### src/rtl/parking_lot_sensor_emulator.sv
// Parking-gate sensor emulator: replays the four-phase photo-sensor
// patterns a car produces when entering, exiting or backing out of the lot,
// and tallies completed enter and exit events.
module parking_lot_sensor_emulator #(
    parameter int DWELL_CYCLES = 4,
    parameter int COUNT_W      = 8
) (
    input  logic               clk_i,
    input  logic               reset_i,
    input  logic               start_i,
    input  logic [1:0]         cmd_i,
    output logic               ready_o,
    output logic               busy_o,
    output logic               done_o,
    output logic               sensor_a_o,
    output logic               sensor_b_o,
    output logic [COUNT_W-1:0] enter_count_o,
    output logic [COUNT_W-1:0] exit_count_o
);

    localparam int            DW         = $clog2(DWELL_CYCLES + 1);
    localparam logic [DW-1:0] DWELL_LAST = DW'(DWELL_CYCLES - 1);

    localparam logic [1:0] CMD_ENTER   = 2'b00;
    localparam logic [1:0] CMD_EXIT    = 2'b01;
    localparam logic [1:0] CMD_BACKOUT = 2'b10;
    localparam logic [1:0] CMD_RSVD    = 2'b11;

    typedef enum logic [2:0] {
        IDLE,
        P1,
        P2,
        P3,
        GAP
    } state_t;

    state_t             state_q, state_d;
    logic [1:0]         cmd_q, cmd_d;
    logic [DW-1:0]      dwellCnt_q, dwellCnt_d;
    logic               sensorA_q, sensorA_d;
    logic               sensorB_q, sensorB_d;
    logic               done_q;
    logic               finish;
    logic               phaseEnd;
    logic               accept;
    logic [COUNT_W-1:0] enterCnt_q, exitCnt_q;

    // Sequencer: walks IDLE -> P1 -> P2 -> P3 -> GAP -> IDLE, holding each
    // phase for DWELL_CYCLES cycles, and computes the sensor levels that the
    // next state must present so the outputs can be registered glitch-free.
    always_comb begin
        state_d    = state_q;
        cmd_d      = cmd_q;
        dwellCnt_d = dwellCnt_q + DW'(1);
        finish     = 1'b0;
        phaseEnd   = (dwellCnt_q == DWELL_LAST);
        accept     = start_i && (state_q == IDLE) && (cmd_i != CMD_RSVD);
        sensorA_d  = 1'b0;
        sensorB_d  = 1'b0;

        case (state_q)
            IDLE: begin
                dwellCnt_d = '0;
                if (accept) begin
                    state_d = P1;
                    cmd_d   = cmd_i;
                end
            end
            P1: begin
                if (phaseEnd) begin
                    state_d    = P2;
                    dwellCnt_d = '0;
                end
            end
            P2: begin
                if (phaseEnd) begin
                    state_d    = P3;
                    dwellCnt_d = '0;
                end
            end
            P3: begin
                if (phaseEnd) begin
                    state_d    = GAP;
                    dwellCnt_d = '0;
                end
            end
            GAP: begin
                if (phaseEnd) begin
                    state_d    = IDLE;
                    dwellCnt_d = '0;
                    finish     = 1'b1;
                end
            end
            default: begin
                state_d    = IDLE;
                dwellCnt_d = '0;
            end
        endcase

        case (state_d)
            P1: begin
                sensorA_d = (cmd_d != CMD_EXIT);
                sensorB_d = (cmd_d == CMD_EXIT);
            end
            P2: begin
                sensorA_d = 1'b1;
                sensorB_d = 1'b1;
            end
            P3: begin
                sensorA_d = (cmd_d == CMD_EXIT) || (cmd_d == CMD_BACKOUT);
                sensorB_d = (cmd_d == CMD_ENTER);
            end
            default: begin
                sensorA_d = 1'b0;
                sensorB_d = 1'b0;
            end
        endcase
    end

    // State, latched command, dwell timer and registered sensor lines.
    always_ff @(posedge clk_i) begin
        if (reset_i) begin
            state_q    <= IDLE;
            cmd_q      <= CMD_ENTER;
            dwellCnt_q <= '0;
            sensorA_q  <= 1'b0;
            sensorB_q  <= 1'b0;
        end else begin
            state_q    <= state_d;
            cmd_q      <= cmd_d;
            dwellCnt_q <= dwellCnt_d;
            sensorA_q  <= sensorA_d;
            sensorB_q  <= sensorB_d;
        end
    end

    // Completion pulse and event tallies, updated as GAP is left; back-out
    // deliberately touches neither tally and both wrap silently.
    always_ff @(posedge clk_i) begin
        if (reset_i) begin
            done_q     <= 1'b0;
            enterCnt_q <= '0;
            exitCnt_q  <= '0;
        end else begin
            done_q <= finish;
            if (finish && (cmd_q == CMD_ENTER)) begin
                enterCnt_q <= enterCnt_q + COUNT_W'(1);
            end
            if (finish && (cmd_q == CMD_EXIT)) begin
                exitCnt_q <= exitCnt_q + COUNT_W'(1);
            end
        end
    end

    assign ready_o       = (state_q == IDLE);
    assign busy_o        = ~ready_o;
    assign done_o        = done_q;
    assign sensor_a_o    = sensorA_q;
    assign sensor_b_o    = sensorB_q;
    assign enter_count_o = enterCnt_q;
    assign exit_count_o  = exitCnt_q;

endmodule
### config.mk
export PLATFORM = asap7
export DESIGN_NAME = parking_lot_sensor_emulator
export DESIGN_NICKNAME = d
export VERILOG_FILES = /design/src/rtl/parking_lot_sensor_emulator.sv
export SDC_FILE = /design/constraint.sdc
export NUM_CORES = 1
export LEC_CHECK = 0
export ABC_AREA = 1
export BUFFER_PORTS_ARGS = -buffer_cell BUFx2_ASAP7_75t_R
export CORE_AREA = 1.5 1.5 7.8 8.7
export CORNER = WC
export CTS_CLUSTER_DIAMETER = 40
export DETAILED_ROUTE_END_ITERATION = 12
export DIE_AREA = 0 0 9.3 10.2
export PLACE_DENSITY = 0.78
export SLEW_MARGIN = 20
export SYNTH_ARGS = -nofsm -noshare
export SYNTH_HDL_FRONTEND = slang
export SYNTH_SLANG_ARGS = --single-unit
### constraint.sdc
# times in ps, capacitances in fF
create_clock -name clk_i -period 554 [get_ports clk_i]
set_clock_uncertainty 10 [all_clocks]
set_input_delay 55.4 -clock clk_i [delete_from_list [all_inputs] [get_ports clk_i]]
set_output_delay 55.4 -clock clk_i [all_outputs]
set_load 5 [all_outputs]
==> impl_metrics.yaml, run 1 <==
run_status:
  status: "finished, final reports clean"
die:
  initial_utilization_pct: 54.5
  io_pins: 26
  die_x_um: 9.30
  die_area_sq_um: 94.9
  core_sq_um: 44.0
  die_h_um: 10.2
  num_rows: 26
clock_network:
  cts.repair.resized: 0
  cts_tree: "done"
  postCtsSetupRepairBufs: 0
  path_clk_slew_ps: 70
  h-tree-depth: 1
  numCtsBuffers: 3
  cts_sinks: 27
  clockBufferDepth: 2
  cts-root-buf: "BUFx2"
  clk_latency_ps: 75
  cts_hold_buf: 0
flow_run:
  maxCapViolCount: 0
yosys:
  ys_seq_area_share_pct: 32.8
  synth.distinct_cells: 21
  synth_compound_area_share_pct: 17.6
  yosysWarnings: 1
  synth_comb_area_leader: "simple AND/OR/NAND/NOR gates"
  postSynthCellCount: 194
  yosys.area_share.simple_pct: 32.9
  syn_nets: 199
  ys_ff_latch: 27
  mappedNetlistArea_sq_um: 24.0
  synth-adder-area-share_pct: 0
  avgSynthCellArea_sq_um: 0.124
  synthXorXnorAreaFrac_pct: 7.36
finish:
  area_growth_pct: 12.4
  drive_above_1_share_pct: 36.4
  final_area_sq_um: 26.9
  fin_cells: 269
  fin_nets: 223
  diodes: 0
  utilization_pct: 61.3
min_path:
  hp-class: "input pin to register"
  hold_depth: 2
place:
  place_hpwl_um: 290
  postPlaceCellArea_sq_um: 26.7
  place_congestion: 0.488
  dp_cells: 265
  port_buffers: 25
timing:
  setup_viol: 0
  maxSlewViolCount: 0
  final.setup.tns_ps: 0
  maxSlewHeadroom_pct: 60.2
  tightest_slew_ps: 127
  period_needed_ps: 464
  hold_viol: 0
  rsz0062_at_grt: "false"
  fmax_ghz: 2.15
  period_share_pct: 83.8
pwr:
  powerDensity_nw_per_um2: 2770
  ir_worst_vdd_v: 0.00101
  p_leak_uw: 0.356
  fin_total_pwr_uw: 74.6
global_routing:
  grt.total_usage_pct: 4.78
  grt_pass1_vias: 1449
  grt_max_degree: 15
  gr-total-overflow: 0
  grt_pass1_wl_um: 594
critical_path:
  slowest_stage: "DFFHQNx1"
  required_ps: 601
  path_delay_family: "simple AND/OR/NAND/NOR gates"
  crit_chain: "NAND2x2 -> NOR2x1 -> AND3x1 -> NAND2x2 -> AND2x2 -> OA21x2"
  reg2reg_depth: 6
  crit_buf_inv: 0
  cp.arrival_ps: 511
  end_kind: "register"
  criticalPathCategory: "register to register"
  slowest_delay_ps: 135
  critPathMaxFanout: 10
  path_common_cell: "NAND2x2"
  crit_path_start_kind: "register"
  cp.depth: 6
drt:
  drt_first_pass_iters: 2
  wire_per_inst_um: 1.30
  drt_iter0_drc: 60
  vias: 1498
  viasPerCell: 5.57
  drcViolationCount: 0
  ant_nets: 0
  routed_wl_um: 349
-- synth_stat cells --
| cell | number | area share [%] |
|---|---|---|
| AND2x2 | 17 | 6.2 |
| AND3x1 | 12 | 4.4 |
| AND4x1 | 1 | 0.43 |
| AO21x1 | 2 | 0.73 |
| AOI21x1 | 16 | 7.8 |
| BUFx2 | 3 | 0.91 |
| BUFx6f | 3 | 1.8 |
| DFFHQNx1 | 27 | 33 |
| INVx1 | 32 | 5.8 |
| INVx2 | 3 | 0.73 |
| NAND2x1 | 12 | 4.4 |
| NAND2x2 | 3 | 1.8 |
| NAND3x1 | 4 | 2.7 |
| NAND3x2 | 1 | 1.2 |
| NOR2x1 | 20 | 7.3 |
| NOR2x2 | 3 | 1.8 |
| NOR3x1 | 4 | 2.7 |
| OA211x2 | 1 | 0.49 |
| OA21x2 | 11 | 4.7 |
| OAI21x1 | 8 | 3.9 |
| XOR2x2 | 11 | 7.4 |
-- registers in the layout (all words and copies together), names as in the netlist --
signal         count
sensor_a_o         1
state_q            3
cmd_q              2
done_o             1
dwellCnt_q         3
enter_count_o      8
exit_count_o       8
sensor_b_o         1
-- where the power goes --
part           internal, uW  total (uW)  leakage, uW  switching [uW]
logic                  2.90        8.70        0.284            5.51
registers              45.9        46.9       0.0685           0.922
clock network          5.76        19.0      0.00377            13.2
-- stage by stage --
step,worst slack [ps],hold slack (ps)
global placement,105,96.7
global route,65.7,11.5
finish,89.6,11.7
floorplan,135,58.5
detailed placement,98.8,101
CTS,86.9,11.8
-- kinds of logic (layout without fill, tap and decap cells) --
kind of cell | count (synthesis) | after routing
xor gates and xnor gates | 11 | 11
AOI/OAI and AO/OA | 38 | 38
buffers and inverters | 41 | 64
and+or+nand+nor | 77 | 77
DFF | 27 | 27
-- path summary, 6_finish.rpt --
| kind | end | startpoint | slack (ps) |
|---|---|---|---|
| setup / recovery | enter_count_o[2] | state_q[1] | 90 |
| hold / removal | enter_count_o[6] | reset_i | 12 |
| setup reg to reg | enter_count_o[2] | state_q[1] | 90 |
| hold reg to reg | enter_count_o[1] | enter_count_o[1] | 99 |
-- per-layer routing --
metal | vias to the layer above | track usage [%] | wire, um
M7 | - | 0 | 0
M6 | 0 | 0 | 0
M5 | 0 | 1.36 | 10
M4 | 19 | 1.32 | 18
M3 | 46 | 10.5 | 181
M2 | 786 | 9.78 | 139
M1 | 647 | - | -
-- placed cells by master (no fill, tap or decap), drive strengths merged --
master / count
NOR3: 4
OA21: 11
NAND3: 5
AOI21: 16
XOR2: 11
DFFHQN: 27
OAI21: 8
NAND2: 15
AO21: 2
OA211: 1
BUF: 29
INV: 35
NOR2: 23
AND3: 12
AND2: 17
AND4: 1
-- cell type report --
class	instances	area [sq um]
repair buffers	25	1.82
inverters	35	1.57
clock buffers	4	0.292
well taps	52	1.52
multi-input cells	126	13.9
fillers	252	17.0
flip-flops and latches	27	7.87
(Power assumes the default switching activity.)
==> inputs of run 2 (changes only) <==
Clock period 554 ps to 429 ps, I/O delays scaled along.
==> run 2 against run 1 <==
- core utilization up 3.1 points
- sequential share of layout area down 1.4 points
- clock power up 120%
- critical endpoint is now sensor_a_o
- clock-buffer cell count unchanged
- design area up 5.0%
- first-iteration DRC count down 68%
==> impl_metrics.yaml, run 2 (same netlist as run 1, synthesis figures left out) <==
drt:
  wire_per_inst_um: 1.29
  drcViolationCount: 0
  routed_wl_um: 363
  drt_iter0_drc: 19
  viasPerCell: 5.34
  ant_nets: 0
  drt_first_pass_iters: 3
  vias: 1507
die:
  die_area_sq_um: 94.9
  io_pins: 26
  initial_utilization_pct: 54.5
  die_x_um: 9.30
  die_h_um: 10.2
  num_rows: 26
  core_sq_um: 44.0
clock_network:
  numCtsBuffers: 3
  cts_sinks: 27
  clk_latency_ps: 77
  path_clk_slew_ps: 73
  cts-root-buf: "BUFx2"
  clockBufferDepth: 2
  h-tree-depth: 1
  cts_tree: "done"
min_path:
  hold_depth: 3
  hp-class: "input pin to register"
finish:
  diodes: 0
  fin_nets: 236
  fin_cells: 282
  area_growth_pct: 18.1
  layout_commonest_cell: "BUFx2"
  final_area_sq_um: 28.3
  utilization_pct: 64.4
  final_cell_mix: "BUFx2, INVx1, DFFHQNx1, NOR2x1, AND2x2"
  drive_above_1_share_pct: 40.4
place:
  postPlaceCellArea_sq_um: 27.4
  place_hpwl_um: 297
  place_congestion: 0.500
  port_buffers: 25
  dp_cells: 275
timing:
  maxSlewHeadroom_pct: 66.0
  period_share_pct: 95.7
  maxSlewViolCount: 0
  fmax_ghz: 2.44
  setup_viol: 0
  final.setup.tns_ps: 0
  holdWs_ps: 1.83
  tightest_slew_ps: 109
  hold_viol: 0
  period_needed_ps: 411
  rsz0062_at_grt: "false"
pwr:
  powerDensity_nw_per_um2: 4050
  ir_worst_vdd_v: 0.00197
  p_leak_uw: 0.386
flow_run:
  maxCapViolCount: 0
critical_path:
  required_ps: 483
  end_kind: "register"
  critPathMaxFanout: 5
  criticalPathCategory: "register to register"
  cp.arrival_ps: 465
  reg2reg_depth: 8
  crit_path_start_kind: "register"
global_routing:
  grt_max_degree: 17
  grt_pass1_vias: 1480
  grt_pass1_wl_um: 619
  gr-total-overflow: 0
  grt.total_usage_pct: 4.94
run_status:
  status: "finished, final reports clean"
==> run 2: cell types whose count changed in the layout (fill, tap and decap cells not counted), sizes merged <==
cell / before / now
BUF: 29 / 42
==> run 2: worst max-delay path, cell delays in order, from the launching register on <==
cell and delay [ps]:
DFFHQNx1 110, BUFx3 48, NAND3x2 39, NOR3x1 35
AOI21x1 55, AOI21x1 35, INVx1 22, NOR2x1 23
NOR2x2 17
==> run 2: area by class of cell <==
type | instances | area [sq um]
Sequential cell | 27 | 7.87
Timing Repair Buffer | 38 | 2.80
Tap cell | 52 | 1.52
Clock buffer | 4 | 0.656
Inverter | 35 | 1.57
Multi-Input combinational cell | 126 | 13.9
Fill cell | 247 | 15.7
==> run 2: where the power goes <==
| part | leakage (uW) | switching, uW | internal [uW] |
|---|---|---|---|
| Clock | 0.0127 | 18.0 | 24.0 |
| Sequential | 0.0685 | 0.885 | 59.3 |
| Combinational | 0.305 | 7.64 | 4.37 |
| Total | 0.386 | 26.5 | 87.7 |
==> run 2: repair_timing <==
| action | CTS | global route |
|---|---|---|
| setup buffers | 0 | 2 |
| resized for setup | 0 | 3 |
| hold buffers | 0 | 1 |
| endpoints found under the hold margin | 0 | 1 |
| setup endpoints to repair | 0 | 3 |
==> run 2: routing by layer <==
layer	wire length, um	vias up	track usage, %
M1	-	673	-
M2	148	770	10.1
M3	185	45	10.6
M4	16	19	1.44
M5	12	0	1.64
M6	0	0	0
M7	0	-	0
==> run 2: metrics by stage <==
stage	worst slack (ps)	power, uW
2_1_floorplan	10.3	72.2
3_3_place_gp	25.6	74.8
3_5_place_dp	18.1	74.8
4_1_cts	8.18	115
5_1_grt	0.531	117
6_report	18.5	115
==> run 2: final timing paths <==
path / start / endpoint / slack, ps
worst max register to register: state_q[0] / sensor_a_o / 18
worst max-delay path: state_q[0] / sensor_a_o / 18
worst min register to register: enter_count_o[7] / enter_count_o[7] / 98
worst min-delay path: reset_i / state_q[2] / 2
==> inputs of run 3 (changes only) <==
Settings changed: ABC_AREA 1 to unset, CORE_AREA 1.5 1.5 7.8 8.7 to 1.5 1.5 7.2 8, DIE_AREA 0 0 9.3 10.2 to 0 0 8.7 9.5.
Clock period 429 ps to 445 ps, I/O delays scaled along.
==> run 3 against run 2 <==
- clock-buffer cell count unchanged
- total power is 4.2% lower
- critical path type unchanged
- area after synthesis shrank 21%
- clock power fell by 3%
- design area decreased by 18%
- flip-flop and latch count did not move
- global-route usage is 0.084 points lower
- setup slack got worse by 8.5 ps
- hold slack improved by 16 ps
- core utilization is 1.8 points higher
- highest routed layer unchanged
==> impl_metrics.yaml, run 3 <==
die:
  die_x_um: 8.70
  die_h_um: 9.50
  die_area_sq_um: 82.7
  core_sq_um: 35.2
  io_pins: 26
  initial_utilization_pct: 53.6
  num_rows: 23
yosys:
  synth.distinct_cells: 27
  postSynth.asyncResetShare_pct: 0
  mappedNetlistArea_sq_um: 18.9
  avgSynthCellArea_sq_um: 0.127
  yosysWarnings: 1
  ys_ff_latch: 27
  ys.flop_type: "DFFHQNx1"
  yosys-top-cells-count: "DFFHQNx1, INVx1, AND2x2"
  yosysTopAreaCellShare_pct: 41.7
  yosysTopAreaCell: "DFFHQNx1"
  ys_seq_area_share_pct: 41.7
  syn_nets: 154
  postSynthCellCount: 149
  synth_area_leaders: "DFFHQNx1, AND2x2, INVx1"
drt:
  drt_iter0_drc: 39
  routed_wl_um: 315
  route.m4.wl_um: 26
  wl_m2_um: 116
  drcViolationCount: 0
  wire_per_inst_um: 1.36
  viasPerCell: 5.79
  drt_first_pass_iters: 4
  vias: 1344
  ant_nets: 0
  m3WireLength_um: 163
timing:
  maxSlewViolCount: 0
  final.setup.tns_ps: 0
  period_needed_ps: 435
  maxSlewHeadroom_pct: 67.4
  fmax_ghz: 2.30
  fin_ws_ps: 10.0
  period_share_pct: 97.8
  tightest_slew_ps: 104
  hold_viol: 0
  rsz0062_at_grt: "false"
  setup_viol: 0
pwr:
  powerDensity_nw_per_um2: 4720
  seq_power_share_pct: 52.8
  p_sw_uw: 24.1
  p_int_uw: 85.4
  fin_total_pwr_uw: 110
  share_comb_of_total_power_pct: 10.2
  switching_share_pct: 21.9
  p_leak_uw: 0.322
  pwr-share-clk_pct: 37.0
  ir_worst_vdd_v: 0.00302
critical_path:
  crit_path_start_kind: "register"
  cp.arrival_ps: 482
  critPathMaxFanout: 6
  required_ps: 492
  criticalPathCategory: "register to register"
  end_kind: "register"
  slowest_delay_ps: 98
  path_delay_family: "simple AND/OR/NAND/NOR gates"
  crit_buf_inv: 0
  crit_chain: "OR2x2 -> OR4x2 -> OR5x1 -> OR3x1 -> AOI21x1"
  slowest_stage: "OR5x1"
finish:
  layout_commonest_cell: "BUFx2"
  fill_cells: 199
  drive_above_1_share_pct: 41.4
  fin_nets: 192
  diodes: 0
  area_growth_pct: 23.3
  final_area_sq_um: 23.3
  final_cell_mix: "BUFx2, INVx1, DFFHQNx1, AND2x2, AND3x1"
clock_network:
  h-tree-depth: 1
  numCtsBuffers: 3
  clockBufferDepth: 2
  cts.repair.resized: 0
  cts_sinks: 27
  cts_tree: "done"
  clk_latency_ps: 77
  cts-root-buf: "BUFx2"
  path_clk_slew_ps: 74
global_routing:
  grt_pass1_wl_um: 546
  gr-total-overflow: 0
  grt_max_degree: 17
  grt_pass1_vias: 1310
  grt.total_usage_pct: 4.85
place:
  dp_worst_setup_slack_ps: 22.5
  port_buffers: 25
  postPlaceCellArea_sq_um: 22.3
  place_congestion: 0.483
  place_hpwl_um: 254
flow_run:
  maxCapViolCount: 0
min_path:
  hp-class: "input pin to register"
run_status:
  status: "finished, final reports clean"
==> run 3: metal layers <==
metal / vias up / GRT usage (%) / part of all wire (%)
M7: - / 0 / 0
M2: 700 / 9.90 / 37
M6: 0 / 0 / 0
M4: 15 / 1.70 / 8.3
M5: 0 / 1.37 / 2.5
M1: 559 / - / -
M3: 70 / 10.4 / 52
==> run 3: what timing repair did <==
action / 4_1_cts / 5_1_grt
setup buffers: 0 / 2
endpoints found under the hold margin: 4 / 0
setup endpoints to repair: 0 / 1
hold buffers: 3 / 0
==> run 3: power groups by stage <==
stage / clock (uW) / sequential (uW) / combinational (uW)
2_1_floorplan: 0 / 60.6 / 8.15
3_3_place_gp: 0 / 60.4 / 10.7
3_5_place_dp: 0 / 60.4 / 10.8
4_1_cts: 41.2 / 58.1 / 11.2
5_1_grt: 42.3 / 58.1 / 11.8
6_report: 40.6 / 58.0 / 11.1
==> run 3: area by class of cell <==
type / instances / area [sq um] / share of cell area [%]
Sequential cell: 27 / 7.87 / 33.8
Inverter: 28 / 1.24 / 5.32
Tap cell: 46 / 1.34 / 5.76
Multi-Input combinational cell: 90 / 9.48 / 40.7
Timing Repair Buffer: 37 / 2.70 / 11.6
Clock buffer: 4 / 0.656 / 2.82
==> run 3: kinds of logic after synthesis <==
logic type,share of synthesized area (%)
DFF,41.7
xor gates and xnor gates,7.03
AOI/OAI and AO/OA,12.1
buffers and inverters,8.11
and+or+nand+nor,31.0
==> run 3: path summary, 6_finish.rpt <==
path	from	endpoint	slack (ps)	cells after the start
max	dwellCnt_q[1]	exit_count_o[7]	10	5
min	cmd_i[1]	cmd_q[1]	18	5
max reg2reg	dwellCnt_q[1]	exit_count_o[7]	10	5
min reg2reg	exit_count_o[7]	exit_count_o[7]	86	3
==> run 3: worst register-to-register path, stage delays in order (launching register included) <==
cell and delay, ps:
DFFHQNx1 95, OR2x2 49, OR4x2 86, OR5x1 99, OR3x1 56, AOI21x1 20
==> run 3: per-stage QoR <==
stage	hold WS, ps	utilization [%]	cells
3_5_place_dp	67.5	63.2	223
4_1_cts	15.9	65.7	230
6_report	18.1	66.1	232
5_1_grt	17.1	66.1	232
3_3_place_gp	67.7	63.2	223
2_1_floorplan	25.8	-	149
